$ cat src/rtl/spi_input_conditioner.sv
// SPI slave front end: synchronizes, debounces and edge-detects the raw
// sclk/cs/mosi pins, and captures MOSI on each selected sclk rise.
module spi_input_conditioner #(
  parameter int SYNC_STAGES = 2,
  parameter int WAIT        = 3,
  parameter int CNT_W       = 4
) (
  input  logic clk,
  input  logic rst_n,
  input  logic sclk_pin,
  input  logic cs_pin,
  input  logic mosi_pin,
  output logic sclk_rise,
  output logic sclk_fall,
  output logic cs_cond,
  output logic cs_fall,
  output logic cs_rise,
  output logic mosi_cond,
  output logic mosi_bit,
  output logic mosi_valid
);

  // channel 0 = sclk, 1 = cs, 2 = mosi; cs idles high (deselected)
  localparam logic [2:0] RST_LVL = 3'b010;
  localparam logic [CNT_W-1:0] WAIT_C = CNT_W'(WAIT);

  logic [2:0] pins;
  logic [2:0] synced;
  logic [2:0] cond;
  logic [2:0] rise;
  logic [2:0] fall;
  logic [SYNC_STAGES-1:0] sync_q [3];
  logic [CNT_W-1:0] cnt [3];
  logic cap;

  assign pins = {mosi_pin, cs_pin, sclk_pin};

  always_comb begin
    synced = '0;
    for (int i = 0; i < 3; i++) begin
      synced[i] = sync_q[i][SYNC_STAGES-1];
    end
  end

  always_ff @(posedge clk or negedge rst_n) begin
    if (!rst_n) begin
      for (int i = 0; i < 3; i++) begin
        sync_q[i] <= {SYNC_STAGES{RST_LVL[i]}};
      end
    end else begin
      for (int i = 0; i < 3; i++) begin
        sync_q[i] <= {sync_q[i][SYNC_STAGES-2:0], pins[i]};
      end
    end
  end

  // A new level is accepted only after WAIT+1 consecutive differing samples.
  always_ff @(posedge clk or negedge rst_n) begin
    if (!rst_n) begin
      cond <= RST_LVL;
      rise <= '0;
      fall <= '0;
      for (int i = 0; i < 3; i++) begin
        cnt[i] <= '0;
      end
    end else begin
      rise <= '0;
      fall <= '0;
      for (int i = 0; i < 3; i++) begin
        if (synced[i] == cond[i]) begin
          cnt[i] <= '0;
        end else if (cnt[i] != WAIT_C) begin
          cnt[i] <= cnt[i] + CNT_W'(1);
        end else begin
          cond[i] <= synced[i];
          cnt[i]  <= '0;
          rise[i] <= synced[i];
          fall[i] <= ~synced[i];
        end
      end
    end
  end

  // Registered cond is used, so a same-cycle mosi flip is not seen.
  assign cap = rise[0] & ~cond[1];

  always_ff @(posedge clk or negedge rst_n) begin
    if (!rst_n) begin
      mosi_bit   <= 1'b0;
      mosi_valid <= 1'b0;
    end else begin
      mosi_valid <= cap;
      if (cap) begin
        mosi_bit <= cond[2];
      end
    end
  end

  assign sclk_rise = rise[0];
  assign sclk_fall = fall[0];
  assign cs_cond   = cond[1];
  assign cs_fall   = fall[1];
  assign cs_rise   = rise[1];
  assign mosi_cond = cond[2];

endmodule

$ cat config.mk
export PLATFORM = ihp-sg13g2
export DESIGN_NAME = spi_input_conditioner
export DESIGN_NICKNAME = d
export VERILOG_FILES = /design/src/rtl/spi_input_conditioner.sv
export SDC_FILE = /design/constraint.sdc
export NUM_CORES = 1
export LEC_CHECK = 0
export BUFFER_PORTS_ARGS = -buffer_cell sg13g2_buf_2
export CAP_MARGIN = 20
export CORE_AREA = 20 20 83 86
export CTS_CLUSTER_SIZE = 7
export DETAILED_ROUTE_END_ITERATION = 12
export DIE_AREA = 0 0 103 106
export PLACE_DENSITY = 0.73
export SLEW_MARGIN = 20
export SYNTH_ARGS = -nofsm -noshare
export SYNTH_HDL_FRONTEND = slang
export SYNTH_SLANG_ARGS = --single-unit
$ cat constraint.sdc
create_clock -name clk -period 0.8 [get_ports clk]
set_clock_uncertainty 0.15 [all_clocks]
set_input_delay 0.08 -clock clk [delete_from_list [all_inputs] [get_ports clk]]
set_output_delay 0.08 -clock clk [all_outputs]
set_load 0.02 [all_outputs]
$ cat ihp-sg13g2_excerpts/config.mk
# Some lines of ihp-sg13g2/config.mk
# The design's config.mk overrides what is set with ?=.
export DONT_USE_CELLS += \
sg13g2_lgcp_1 \
sg13g2_sighold \
sg13g2_slgcp_1 \
sg13g2_dfrbp_2
export IO_PLACER_V ?= Metal2
export IO_PLACER_H ?= Metal3
export CORE_MARGIN ?= 17.5
export PLACE_DENSITY ?= 0.65
export MIN_ROUTING_LAYER    ?= Metal2
export MAX_ROUTING_LAYER    ?= Metal5
$ cat ihp-sg13g2_excerpts/tech.lef
# Some lines of ihp-sg13g2/lef/sg13g2_tech.lef
LAYER Metal1
  TYPE ROUTING ;
  DIRECTION HORIZONTAL ;
  PITCH 0.42 ;
  WIDTH 0.16 ;
END Metal1
LAYER Metal2
  TYPE ROUTING ;
  DIRECTION VERTICAL ;
  PITCH 0.48 ;
  WIDTH 0.20 ;
END Metal2
LAYER Metal3
  TYPE ROUTING ;
  DIRECTION HORIZONTAL ;
  PITCH 0.42 ;
  WIDTH 0.20 ;
END Metal3
LAYER Metal4
  TYPE ROUTING ;
  DIRECTION VERTICAL ;
  PITCH 0.48 ;
  WIDTH 0.20 ;
END Metal4
LAYER Metal5
  TYPE ROUTING ;
  DIRECTION HORIZONTAL ;
  PITCH 0.42 ;
  WIDTH 0.20 ;
END Metal5
# Some lines of ihp-sg13g2/lef/sg13g2_stdcell.lef
SITE CoreSite
  CLASS CORE ;
  SIZE 0.48 BY 3.78 ;
END CoreSite
$ cat ihp-sg13g2_excerpts/setRC.tcl
# Some lines of ihp-sg13g2/setRC.tcl
# Resistance in kohm and capacitance in pF, per um of wire. Final timing uses extracted values instead.
set_layer_rc -layer Metal2 -resistance 2.53519E-03 -capacitance 1.69121E-04
set_layer_rc -layer Metal3 -resistance 1.54329E-03 -capacitance 1.82832E-04
set_layer_rc -layer Metal4 -resistance 6.31424E-04 -capacitance 1.66454E-04
set_layer_rc -layer Metal5 -resistance 6.84051E-04 -capacitance 8.57431E-05
set_wire_rc -signal -resistance 2.07259E-03 -capacitance 1.73072E-04
set_wire_rc -clock -resistance 2.48603E-03 -capacitance 1.44812E-04
$ cat ihp-sg13g2_excerpts/cells.lib
/* Parts of the Liberty data used for synthesis and timing (excerpt, values as in the source).
   Cells: for some kinds of gate, the type with the most total area after synthesis of run 1. It
   also covers part of the worst setup path after layout of run 1. Delay tables are given for some
   arcs of that path. Everything else is left out. */
/* ihp-sg13g2/lib/sg13g2_stdcell_typ_1p20V_25C.lib */
library (sg13g2_stdcell_typ_1p20V_25C) {
  delay_model : table_lookup;
  capacitive_load_unit (1,pf);
  leakage_power_unit : "1pW";
  time_unit : "1ns";
  voltage_unit : "1V";
  nom_temperature : 25;
  nom_voltage : 1.2;
  operating_conditions (sg13g2_stdcell_typ_1p20V_25C) {
    process : 1;
    temperature : 25;
    voltage : 1.2;
  }
  lu_table_template (TIMING_DELAY_7x7ds1) {
    variable_1 : input_net_transition;
    variable_2 : total_output_net_capacitance;
  }
  cell (sg13g2_dfrbpq_1) {
    area : 48.9888;
    cell_leakage_power : 510.516;
    pin (Q) {
      direction : "output";
      function : "IQ";
    }
    pin (CLK) {
      direction : "input";
      capacitance : 0.00276968;
    }
    pin (D) {
      direction : "input";
      capacitance : 0.00141962;
    }
    pin (RESET_B) {
      direction : "input";
      capacitance : 0.00508666;
    }
    ff (IQ,IQN) {
      clear : "RESET_B'";
      clocked_on : "CLK";
      next_state : "D";
    }
  }
  cell (sg13g2_dfrbpq_2) {
    area : 50.8032;
    pin (Q) {
      direction : "output";
      function : "IQ";
      timing () {
        related_pin : "CLK";
        timing_sense : non_unate;
        timing_type : rising_edge;
        cell_rise (TIMING_DELAY_7x7ds1) {
          index_1 ("0.0186, 0.0966, 0.174, 0.3294, 0.6408, 1.263, 2.5074");
          index_2 ("0.001, 0.0468, 0.078, 0.1296, 0.216, 0.36, 0.6");
          values ( \
            "0.167479, 0.239245, 0.282804, 0.354412, 0.474129, 0.673521, 1.006", \
            "0.205028, 0.276785, 0.320311, 0.392013, 0.511729, 0.711206, 1.04357", \
            "0.230715, 0.302456, 0.345941, 0.417511, 0.537241, 0.736556, 1.0695", \
            "0.269105, 0.340814, 0.384362, 0.455974, 0.575667, 0.774967, 1.10725", \
            "0.3243, 0.396061, 0.439583, 0.511148, 0.630938, 0.830225, 1.16242", \
            "0.400433, 0.47233, 0.515871, 0.587529, 0.707205, 0.906748, 1.23883", \
            "0.502744, 0.575123, 0.618683, 0.690349, 0.810033, 1.00941, 1.34157" \
          );
        }
      }
    }
    pin (CLK) {
      direction : "input";
      capacitance : 0.00277906;
    }
    pin (D) {
      direction : "input";
      capacitance : 0.00142328;
    }
    pin (RESET_B) {
      direction : "input";
      capacitance : 0.00513072;
    }
    ff (IQ,IQN) {
      clear : "RESET_B'";
      clocked_on : "CLK";
      next_state : "D";
    }
  }
  cell (sg13g2_mux2_1) {
    area : 18.144;
    cell_leakage_power : 246.339;
    pin (X) {
      direction : "output";
      function : "(!S*A0)+(S*A1)";
    }
    pin (A0) {
      direction : "input";
      capacitance : 0.00278055;
    }
    pin (A1) {
      direction : "input";
      capacitance : 0.00288461;
    }
    pin (S) {
      direction : "input";
      capacitance : 0.00505031;
    }
  }
  cell (sg13g2_nand2_2) {
    area : 10.8864;
    pin (Y) {
      direction : "output";
      function : "!(A*B)";
      timing () {
        related_pin : "A";
        timing_sense : negative_unate;
        timing_type : combinational;
        cell_fall (TIMING_DELAY_7x7ds1) {
          index_1 ("0.0186, 0.0966, 0.174, 0.3294, 0.6408, 1.263, 2.5074");
          index_2 ("0.001, 0.0468, 0.078, 0.1296, 0.216, 0.36, 0.6");
          values ( \
            "0.027759, 0.128487, 0.194985, 0.3049, 0.488909, 0.795165, 1.30555", \
            "0.0486642, 0.169885, 0.237191, 0.347275, 0.531201, 0.837848, 1.34838", \
            "0.0604594, 0.205843, 0.277278, 0.388975, 0.572965, 0.879277, 1.39052", \
            "0.0763355, 0.262417, 0.345925, 0.467489, 0.655471, 0.962134, 1.4726", \
            "0.099341, 0.346731, 0.452737, 0.598365, 0.809961, 1.12933, 1.64114", \
            "0.131764, 0.467953, 0.607116, 0.796369, 1.05556, 1.42464, 1.97195", \
            "0.178595, 0.631576, 0.82412, 1.07624, 1.41814, 1.88283, 2.53313" \
          );
        }
      }
    }
    pin (A) {
      direction : "input";
      capacitance : 0.00559162;
    }
    pin (B) {
      direction : "input";
      capacitance : 0.00571313;
    }
  }
  cell (sg13g2_or3_2) {
    area : 14.5152;
    pin (X) {
      direction : "output";
      function : "(A+B+C)";
      timing () {
        related_pin : "C";
        timing_sense : positive_unate;
        timing_type : combinational;
        cell_fall (TIMING_DELAY_7x7ds1) {
          index_1 ("0.0186, 0.0966, 0.174, 0.3294, 0.6408, 1.263, 2.5074");
          index_2 ("0.001, 0.0468, 0.078, 0.1296, 0.216, 0.36, 0.6");
          values ( \
            "0.14715, 0.238257, 0.279294, 0.340483, 0.438591, 0.598889, 0.86539", \
            "0.176926, 0.267841, 0.309214, 0.370601, 0.46869, 0.629068, 0.895195", \
            "0.204113, 0.29589, 0.336976, 0.398735, 0.496968, 0.657509, 0.925375", \
            "0.248011, 0.342316, 0.383738, 0.445965, 0.544819, 0.705832, 0.972236", \
            "0.312144, 0.412089, 0.45431, 0.516736, 0.615186, 0.776284, 1.04263", \
            "0.394661, 0.50913, 0.552469, 0.617019, 0.712587, 0.872706, 1.13856", \
            "0.506949, 0.639821, 0.688314, 0.752884, 0.856087, 1.0158, 1.28081" \
          );
        }
      }
    }
    pin (A) {
      direction : "input";
      capacitance : 0.00258569;
    }
    pin (B) {
      direction : "input";
      capacitance : 0.00252154;
    }
    pin (C) {
      direction : "input";
      capacitance : 0.00239671;
    }
  }
  cell (sg13g2_xnor2_1) {
    area : 14.5152;
    cell_leakage_power : 194.767;
    pin (Y) {
      direction : "output";
      function : "!(A^B)";
    }
    pin (A) {
      direction : "input";
      capacitance : 0.00562179;
    }
    pin (B) {
      direction : "input";
      capacitance : 0.00508831;
    }
  }
}
---- Yosys cells after proc, flatten, opt, wreduce, memory -nomap -nowiden ----
Index checks and enable logic that the tools add are counted.
storage, ports and cells
  input bits .............................. 5
  output and inout bits ................... 8
  flip-flop bits (word level) ............. 27
  word-level logic and storage cells ...... 49
cells by class
  bitwise gates (word level) .............. 10
  equal/unequal tests ..................... 6
  mux-type cells .......................... 14
  $add $sub $neg .......................... 3
  reduce and logical (&&, ||, !) cells .... 3
operators with widths
  cell                                                   count
  2-to-1 mux 4 bit                                       6
  adder 4 x 1 -> 4 bit, second input constant            3
  inequality test 4 x 2 -> 1 bit, second input constant  3
  NOT 1 bit                                              9
  2-to-1 mux 1 bit                                       8
  AND reduction 2 bit                                    3
  == test 1 bit                                          3
  bitwise AND 1 bit                                      1

---- Depth between registers and ports, before layout ----
Gate-level depths: netlist of run 1.
  word-level depth ........................ 3
  mapped depth ............................ 3
  depth with buffers taken out ............ 3

---- Least setup slack after synthesis of run 1 ----
Ideal clock, no wire load.
  path type ............................... reg-to-reg
  start point ............................. register cnt[4] (netlist bit)
  end point ............................... register cond[1]
  required time ........................... 0.532 ns
  arrival ................................. 0.575 ns
  setup time .............................. 0.118 ns
  stages on the path, launching flop included .. 4
  clock period less this slack ............ 0.843 ns
  path buffers ............................ 0
  setup slack ............................. -0.043 ns
  cell sequence ........................... dfrbpq_1 > nand2_2 > or3_2 > mux2_1
on the way
  longest elaborated chain between the ends .. 3
RTL lines
  element                            line  source
  from (decl)                        33    logic [CNT_W-1:0] cnt [3];
  from (signal, indexed assignment)  73    cnt[i] <= cnt[i] + CNT_W'(1);
  inequality test 4 x 2 -> 1 bit     72    end else if (cnt[i] != WAIT_C) begin
  NOT 1 bit (no line)                n/a
  AND reduction 2 bit (no line)      n/a
  to (signal, indexed assignment)    75    cond[i] <= synced[i];
  to (decl)                          29    logic [2:0] cond;
No other way between the ends.
A chain may end at the register's enable or synchronous reset.

---- Final worst setup path of run 1 ----
  start point ............................. register cnt[5] (netlist bit)
  end point ............................... register cond[1]
The elaborated chain is that of the path after synthesis.

---- Use of the excerpt's cells after synthesis of run 1 ----
instances and area
  library cell      count  area of all instances (um^2)
  dfrbpq_1          27     1322.7
  xnor2_1           6      87.1
  mux2_1            4      72.6
  nand2_2           2      21.8
  or3_2             1      14.5
  other types (10)  40     335.7
  total             80     1854.3

---- Cell delays on the worst setup path of the routed design of run 1 ----
With extracted wires. A load is pins plus wire; the timer also models wire resistance, so a delay can differ from the table's value at that load.
start of the path
  path type ............................... reg-to-reg
  launch clock arrival .................... 0.1991 ns
arcs
  library cell  arc     edge in and out  input wire delay (ns)  slew at the input (ns)  output load (pF)  arc delay (ns)
  dfrbpq_2      CLK->Q  rise->rise       0.0000                 0.0724                  0.0178            0.2196
  nand2_2       A->Y    rise->fall       0.0001                 0.0487                  0.0072            0.0505
  or3_2         C->X    fall->fall       0.0001                 0.0380                  0.0186            0.1895
  mux2_1        S->X    fall->rise       0.0002                 0.0636                  0.0023            0.1388
at the end point
  arrival ................................. 0.7978 ns
  required time ........................... 0.7384 ns
  setup slack ............................. -0.0594 ns

==> impl_metrics.tcl, run 1 <==
set metrics [dict create \
    status "finished, violations left" \
    failed_checks "setup timing" \
    via_per_inst 5.31 \
    syn_area_um2 1850 \
    avgSynthCellArea_um2 23.2 \
    yosys_warnings 1 \
    start_util_pct 49.1 \
    die_w_um 103 \
    clockBufferDepth 2 \
    synth_mux_area_share_pct 3.91 \
    dpl_cell_area_um2 2130 \
    syn_nets 85 \
    rows 16 \
    die_h_um 106 \
    yosys.area_share.simple_pct 13.9 \
    startpoint_type "flip-flop" \
    ys_seq_area_share_pct 71.3 \
    dr.pass1.iters 4 \
    grt_pass1_vias 653 \
    hold_violations 0 \
    power.leakage_nw 102 \
    taps 0 \
    dp_hpwl_um 1900 \
    clk_latency_ns 0.20 \
    fmax_mhz 1160 \
    drv_fanout 0 \
    synth_top_area_cell "dfrbpq_1" \
    clock_sinks 27 \
    grt_pass1_wl_um 4290 \
    slew_headroom_pct 92.9 \
    cp_data_required_time_ns 0.74 \
    cts_root_buf "buf_2" \
    report.final.setup_viol 8 \
    setup_ws_ns -0.0594 \
    final_layout_size_suffix_gt1_share_pct 36.5 \
    h-tree-depth 2 \
    cts_tree "done" \
    drt_iter0_drc 24 \
    crit_fanout 3 \
    worst-setup-path-type "reg2reg" \
    drc_errors 0 \
    syn2layout_area_growth_pct 29.9 \
    rsz0062_at_grt "yes" \
    portBuffers 12 \
    arrival_ns 0.80 \
    synth-compound-area-share_pct 1.47 \
    grt_overflow 0 \
    core_um2 3770 \
    wire_per_inst_um 22.3 \
    ant_nets 0 \
    postLayoutCellArea_um2 2410 \
    cts_buffers 5 \
    syn_inst 80 \
    tns_ns -0.211 \
    via_count 669 \
    cts.clk_slew.worst_paths_ns 0.08 \
    maxCapViolCount 0 \
    ys_types 15 \
    worst_slew_pin_slew_ns 0.177 \
    pre_cts_slack_ns -0.0369 \
    ys.flop_type "dfrbpq_1" \
    ir_drop_mv 5.71 \
    n_fill_cell 182 \
    critical_path.endpoint_type "flip-flop" \
    p_per_area_nw_per_um2 1460 \
    worstHoldPathType "in2async" \
    synth_comb_area_leader "simple AND/OR/NAND/NOR gates" \
    grt_max_degree 9 \
    synth_top_area_share_pct 71.3 \
    synth_xor_area_share_pct 7.05 \
    grt_use_total_pct 3.76 \
    synth_most_common_cell "dfrbpq_1" \
    ys_top_cells_by_area "dfrbpq_1 71%, xnor2_1 4.7%, mux2_1 3.9%, nor2_1 3.5%, nor3_1 2.4%" \
    final_nets 130 \
    diodes 0 \
    final_max_slew_viol_count 0 \
    gp_congestion 0.491 \
    antenna_found_initial 0 \
    utilization_pct 63.8 \
    routed_wl_um 2810 \
    period_needed_ns 0.859 \
    synth_commonest_cells "27 x dfrbpq_1, 9 x nor2_1, 8 x inv_1, 6 x xnor2_1, 5 x nor3_1" \
    synth_seq_cells 27 \
    pin_count 13 \
    die-area_um2 10900 \
    fin_crit_sh_pct 107 \
]
where the power goes:
| part | switching [mW] | internal [mW] |
|---|---|---|
| Combinational | 0.329 | 0.468 |
| Clock | 0.254 | 0.157 |
| Sequential | 0.146 | 2.17 |
| Total | 0.729 | 2.79 |
metal layers:
metal / wire length (um) / track usage, %
Metal2: 1670 / 10.7
Metal3: 1100 / 5.20
Metal4: 39 / 0
Metal5: 0 / 0
placed cells by master (no fill, tap or decap):
master / netlist / layout
buf_2: 0 / 22
dfrbpq_1: 27 / 17
buf_1: 0 / 12
dfrbpq_2: 0 / 10
nor2_1: 9 / 9
inv_1: 8 / 8
xnor2_1: 6 / 6
buf_8: 0 / 6
mux2_1: 4 / 4
dlygate4sd3_1: 0 / 4
nand4_1: 3 / 3
nand2_2: 2 / 3
nand2_1: 4 / 3
a21oi_1: 3 / 3
nor3_1: 5 / 3
nand3_1: 3 / 3
xor2_1: 3 / 3
nor3_2: 0 / 2
inv_4: 0 / 1
and2_1: 1 / 1
or3_1: 1 / 1
or3_2: 1 / 1
buf_4: 0 / 1
state kept, by name (all words and copies together), names as in the netlist:
name / count
fall: 2
rise: 2
cond: 3
mosi_bit: 1
cnt: 12
sync_q: 6
mosi_valid: 1
final cells by class:
class / instances / area (um^2) / area share (%)
clock inverter: 1 / 5.44 / 0.226
timing repair buffer: 38 / 448 / 18.6
clock buffer: 7 / 59.9 / 2.48
multi-input combinational: 45 / 506 / 21.0
sequential: 27 / 1340 / 55.6
inverter: 8 / 49.0 / 2.03
critical path: stages, from the launching register on:
cell and delay (ns):
dfrbpq_2 0.22, nand2_2 0.05, or3_2 0.19, mux2_1 0.14
stage by stage:
stage	power (mW)	hold slack, ns	instances
4_1_cts	3.41	0.0115	124
5_1_grt	3.65	0.00678	126
2_1_floorplan	2.61	-0.0378	80
6_report	3.52	0.0227	126
3_3_place_gp	2.83	0.0208	107
3_5_place_dp	2.87	0.0218	107
path summary, 6_finish.rpt:
kind                                      from             endpoint  slack, ns  depth (start not counted)
setup / recovery              cnt[5]$_DFF_PN0_  cond[1]$_DFFE_PN1P_      -0.06                          3
hold / removal                           rst_n     cnt[0]$_DFF_PN0_       0.02                          2
setup reg to reg              cnt[5]$_DFF_PN0_  cond[1]$_DFFE_PN1P_      -0.06                          3
hold reg to reg            sync_q[4]$_DFF_PN0_  sync_q[5]$_DFF_PN0_       0.05                          0
max in group asynchronous                rst_n     cnt[7]$_DFF_PN0_       0.06                          2
min in group clk           sync_q[4]$_DFF_PN0_  sync_q[5]$_DFF_PN0_       0.05                          0
cells by family (layout without fill, tap and decap cells):
family	count (synthesis)	after routing
multiplexers	4	4
XOR/XNOR	9	9
AND/OR/NAND/NOR	29	29
flip-flops	27	27
buffers and inverters	8	54
AO/OA/AOI/OAI	3	3
what timing repair did:
item                                    4_1_cts  5_1_grt
pin swaps                                     2        8
hold endpoints to repair                      7        0
gates resized for setup                       7       16
hold buffers                                  4        0
endpoints found under the setup margin       11       16
setup buffers                                 6        3
(Power assumes the default switching activity.)
==> inputs of run 2 (changes only) <==
Settings changed: RECOVER_POWER set to 50.
==> run 2 against run 1 <==
- the flow still finishes with violations (setup timing)
- die area is the same
- clock power barely moved
- largest cell class unchanged
- global-route usage did not move
- register-to-register slack about the same
- sequential cell count did not move
==> impl_metrics.tcl, run 2 (synthesized netlist as in run 1, its figures left out) <==
set metrics [dict create \
    die_h_um 106 \
    syn2layout_area_growth_pct 27.7 \
    largest_reg_flops 12 \
    via_per_inst 5.18 \
    rows 16 \
    arrival_ns 0.80 \
    regMostFlops "cnt" \
    netSwitchingPower_mw 0.727 \
    wl_metal2_um 1670 \
    status "finished, violations left" \
    start_util_pct 49.1 \
    drt_iter0_drc 31 \
    final_layout_size_suffix_gt1_share_pct 33.3 \
    critical_path.endpoint_type "flip-flop" \
    final_nets 130 \
    report.final.setup_viol 7 \
    worst_slew_pin_slew_ns 0.224 \
    fmax_mhz 1160 \
    die-area_um2 10900 \
    startpoint_type "flip-flop" \
    ir_drop_mv 5.72 \
    die_w_um 103 \
    pwr-share-seq_pct 65.9 \
    clk_latency_ns 0.20 \
    final_common_cell "buf_2" \
    clockBufferDepth 2 \
    final_max_slew_viol_count 0 \
    fin_crit_sh_pct 108 \
    utilization_pct 62.7 \
    worstHoldPathType "reg2reg" \
    maxCapViolCount 0 \
    p_per_area_nw_per_um2 1480 \
    pin_count 13 \
    cts.clk_slew.worst_paths_ns 0.07 \
    h-tree-depth 2 \
    slew_headroom_pct 91.1 \
    failed_checks "setup timing" \
    wire_per_inst_um 22.3 \
    grt_max_degree 9 \
    metal4WireLength_um 35 \
    power.leakage_nw 103 \
    period_needed_ns 0.861 \
    cp_data_required_time_ns 0.74 \
    grt_pass1_wl_um 4290 \
    p_comb_share_pct 22.4 \
    final_cell_mix "21 x buf_2, 17 x dfrbpq_1, 16 x buf_1, 10 x dfrbpq_2, 9 x nor2_1" \
    dpl_cell_area_um2 2130 \
    drv_fanout 0 \
    portBuffers 12 \
    via_count 653 \
    worst-setup-path-type "reg2reg" \
    metal3_length_um 1110 \
    reg.largest.list "cnt: 12 flops, sync_q: 6 flops, cond: 3 flops" \
    hold_violations 0 \
    cts_root_buf "buf_2" \
    grt_pass1_vias 653 \
    rsz0062_at_grt "yes" \
    setup_ws_ns -0.0611 \
    dp_hpwl_um 1900 \
    clock_sinks 27 \
    placedCellCount 107 \
    grt_use_total_pct 3.76 \
    taps 0 \
    cts_buffers 5 \
    routed_wl_um 2810 \
    crit_fanout 3 \
    internal-power_mw 2.78 \
    drc_errors 0 \
    dr.pass1.iters 4 \
    core_um2 3770 \
    postLayoutCellArea_um2 2370 \
    swShare_pct 20.7 \
    ant_nets 0 \
    diodes 0 \
    gp_congestion 0.491 \
    cts_tree "done" \
    antenna_found_initial 0 \
    grt_overflow 0 \
    pwr-share-clk_pct 11.7 \
    layout.cells.non_filler 126 \
    timing.hold.ws_ns 0.0540 \
]
==> run 2: cell count changes in the layout (fill, tap and decap cells not counted) <==
cell / change
buf_1: +4
buf_8: -2
buf_2: -1
buf_4: -1
==> run 2: per-layer routing <==
| metal | part of all wire (%) | track usage (%) | vias to the layer above |
|---|---|---|---|
| Metal3 | 39 | 5.20 | 8 |
| Metal2 | 59 | 10.7 | 273 |
| Metal4 | 1.2 | 0 | 0 |
| Metal5 | 0 | 0 | - |
| Metal1 | - | - | 372 |
==> run 2: worst max-delay path, cell delays in order (launching register included) <==
cell      delay (ns)
dfrbpq_2        0.22
nand2_2         0.05
or3_2           0.19
mux2_1          0.14
==> run 2: power by group through the flow <==
| stage | clock network [mW] | logic [mW] | registers, mW |
|---|---|---|---|
| after CTS | 0.435 | 0.694 | 2.28 |
| after detailed placement | 0 | 0.553 | 2.31 |
| after global placement | 0 | 0.535 | 2.29 |
| after floorplan | 0 | 0.263 | 2.34 |
| after global routing | 0.466 | 0.848 | 2.33 |
| final | 0.410 | 0.787 | 2.31 |
==> run 2: path summary, 6_finish.rpt <==
kind	cells after the start	endpoint	slack, ns	startpoint
min in group asynchronous	2	cnt[0]$_DFF_PN0_	0.16	rst_n
max	3	cond[1]$_DFFE_PN1P_	-0.06	cnt[5]$_DFF_PN0_
max reg2reg	3	cond[1]$_DFFE_PN1P_	-0.06	cnt[5]$_DFF_PN0_
max in group asynchronous	2	cnt[7]$_DFF_PN0_	0.07	rst_n
min reg2reg	0	sync_q[5]$_DFF_PN0_	0.05	sync_q[4]$_DFF_PN0_
min	0	sync_q[5]$_DFF_PN0_	0.05	sync_q[4]$_DFF_PN0_
==> run 2: final cells by class <==
type	count	area (um^2)
clock buffers	7	59.9
clock inverters	1	5.44
fillers	187	1410
inverters	8	49.0
multi-input cells	45	506
flip-flops and latches	27	1340
repair buffers	38	406
==> run 2: what timing repair did <==
| item | in CTS | in global routing |
|---|---|---|
| pin swaps | 2 | 8 |
| setup buffers | 6 | 3 |
| endpoints found under the setup margin | 11 | 16 |
| endpoints found under the hold margin | 7 | 0 |
| hold buffers | 4 | 0 |
| gates resized for setup | 7 | 16 |
==> run 2: metrics by stage <==
step | TNS [ns] | setup WS (ns) | total power [mW]
floorplan | -0.0150 | -0.0150 | 2.61
global placement | -0.00582 | -0.00582 | 2.83
detailed placement | -0.101 | -0.0369 | 2.87
CTS | -0.216 | -0.0377 | 3.41
global route | -0.706 | -0.116 | 3.64
finish | -0.217 | -0.0611 | 3.51
==> inputs of run 3 (changes only) <==
Settings changed: CORE_AREA 20 20 83 86 to not set, CORE_MARGIN set to 20, CORE_UTILIZATION set to 40, DIE_AREA 0 0 103 106 to not set, PLACE_DENSITY 0.73 to not set.
==> run 3 against run 2 <==
- the run still ends with setup timing unresolved
- critical path type unchanged
- power down 1.3%
- critical endpoint unchanged
- first-iteration DRC count is 39% higher
- clock power increased by 4%
- utilization down 8.8 points
- hold slack got worse by 0.0072 ns
- via count rose by 5.2%
==> impl_metrics.tcl, run 3 (synthesized netlist as in run 1, its figures left out) <==
set metrics [dict create \
    worstHoldPathType "in2async" \
    rows 17 \
    via_count 687 \
    final_layout_size_suffix_gt1_share_pct 31.7 \
    fmax_mhz 1200 \
    final_common_cell "buf_1" \
    critical_path.endpoint_type "flip-flop" \
    diodes 0 \
    crit_fanout 3 \
    clockBufferDepth 2 \
    regMostFlops "cnt" \
    start_util_pct 42.6 \
    worst_slew_pin_slew_ns 0.222 \
    arrival_ns 0.79 \
    pin_count 13 \
    slew_headroom_pct 91.2 \
    grt_pass1_vias 735 \
    ant_nets 0 \
    worst-setup-path-type "reg2reg" \
    dr.pass1.iters 2 \
    gp_congestion 0.522 \
    n_fill_cell 249 \
    die-area_um2 11700 \
    fin_crit_sh_pct 105 \
    reg.largest.list "cnt: 12 flops, sync_q: 6 flops, cond: 3 flops" \
    h-tree-depth 2 \
    startpoint_type "flip-flop" \
    r2r_start "cnt[4]$_DFF_PN0_" \
    die_w_um 108 \
    drt_iter0_drc 43 \
    r2r_setup_slack_ns -0.04 \
    maxCapViolCount 0 \
    die_h_um 108 \
    status "finished, violations left" \
    reg2regPathDepth 3 \
    drc_errors 0 \
    dp_hpwl_um 1800 \
    final_cell_mix "20 x buf_1, 18 x buf_2, 15 x dfrbpq_1, 12 x dfrbpq_2, 9 x nor2_1" \
    final_nets 130 \
    report.final.setup_viol 7 \
    cp_data_required_time_ns 0.75 \
    failed_checks "setup timing" \
    cts.clk_slew.worst_paths_ns 0.08 \
    cts_tree "done" \
    power.leakage_nw 137 \
    routed_wl_um 2610 \
    drv_fanout 0 \
    clock_sinks 27 \
    taps 0 \
    crit-reg2reg-capture "cond[1]$_DFFE_PN1P_" \
    final_max_slew_viol_count 0 \
    largest_reg_flops 12 \
    ir_drop_mv 9.78 \
    period_needed_ns 0.836 \
    setup_ws_ns -0.0362 \
    cts_root_buf "buf_2" \
    utilization_pct 53.9 \
    dpl_cell_area_um2 2130 \
    cts_buffers 5 \
    wire_per_inst_um 20.7 \
    grt_pass1_wl_um 4240 \
    via_per_inst 5.45 \
    core_um2 4350 \
    grt_max_degree 9 \
    grt_overflow 0 \
    clk_latency_ns 0.21 \
    portBuffers 12 \
    postLayoutCellArea_um2 2350 \
    antenna_found_initial 0 \
    hold_violations 0 \
    syn2layout_area_growth_pct 26.5 \
    rsz0062_at_grt "yes" \
    p_per_area_nw_per_um2 1480 \
    grt_use_total_pct 3.32 \
]
run 3: cell count changes in the layout (fill, tap and decap cells not counted):
| cell | before | now |
|---|---|---|
| buf_1 | 16 | 20 |
| dfrbpq_1 | 17 | 15 |
| buf_2 | 21 | 18 |
| inv_4 | 1 | 0 |
| inv_2 | 0 | 1 |
| dfrbpq_2 | 10 | 12 |
| buf_8 | 4 | 3 |
run 3: routing by layer:
metal / vias up / wire length [um] / track usage [%]
Metal1: 372 / - / -
Metal2: 315 / 1460 / 8.26
Metal3: 0 / 1140 / 5.40
Metal4: 0 / 0 / 0
Metal5: - / 0 / 0
run 3: repair_timing:
item / in CTS / in global routing
setup buffers: 3 / 4
gates resized for setup: 6 / 10
hold endpoints to repair: 7 / 0
endpoints found under the setup margin: 10 / 20
pin swaps: 1 / 7
hold buffers: 4 / 0
run 3: how the worst max path moves through the flow:
stage                          endpoint              from
floorplan           cond[1]$_DFFE_PN1P_  cnt[4]$_DFF_PN0_
global placement    cond[1]$_DFFE_PN1P_  cnt[4]$_DFF_PN0_
detailed placement  cond[1]$_DFFE_PN1P_  cnt[4]$_DFF_PN0_
CTS                 cond[1]$_DFFE_PN1P_  cnt[4]$_DFF_PN0_
global route        cond[1]$_DFFE_PN1P_  cnt[4]$_DFF_PN0_
finish              cond[1]$_DFFE_PN1P_  cnt[4]$_DFF_PN0_
run 3: per-stage QoR:
| stage | setup TNS [ns] | instances | hold slack [ns] | power [mW] | worst slack, ns |
|---|---|---|---|---|---|
| after floorplan | -0.0150 | 80 | -0.0378 | 2.61 | -0.0150 |
| after global placement | 0 | 107 | 0.0214 | 2.83 | 0.00287 |
| after detailed placement | -0.0279 | 107 | 0.0221 | 2.86 | -0.0108 |
| after CTS | -0.192 | 122 | 0.0355 | 3.39 | -0.0381 |
| after global routing | -0.587 | 126 | 0.0579 | 3.61 | -0.0614 |
| final | -0.119 | 126 | 0.0468 | 3.46 | -0.0362 |
run 3: worst max-delay path, stage by stage (launching register included):
cell and delay [ns]:
dfrbpq_2 0.21, nand2_2 0.05, or3_2 0.19, mux2_1 0.14
run 3: layout make-up:
type                       instances  area, um^2  share of cell area [%]
clock inverter                     1        5.44                   0.232
inverter                           8        45.4                    1.93
multi-input combinational         45         506                    21.6
timing repair buffer              38         385                    16.4
sequential                        27        1340                    57.3
clock buffer                       7        59.9                    2.55
run 3: report_power, final:
group | total (mW) | switching, mW | internal, mW
Sequential | 2.28 | 0.114 | 2.17
Combinational | 0.756 | 0.332 | 0.424
Clock | 0.426 | 0.268 | 0.157
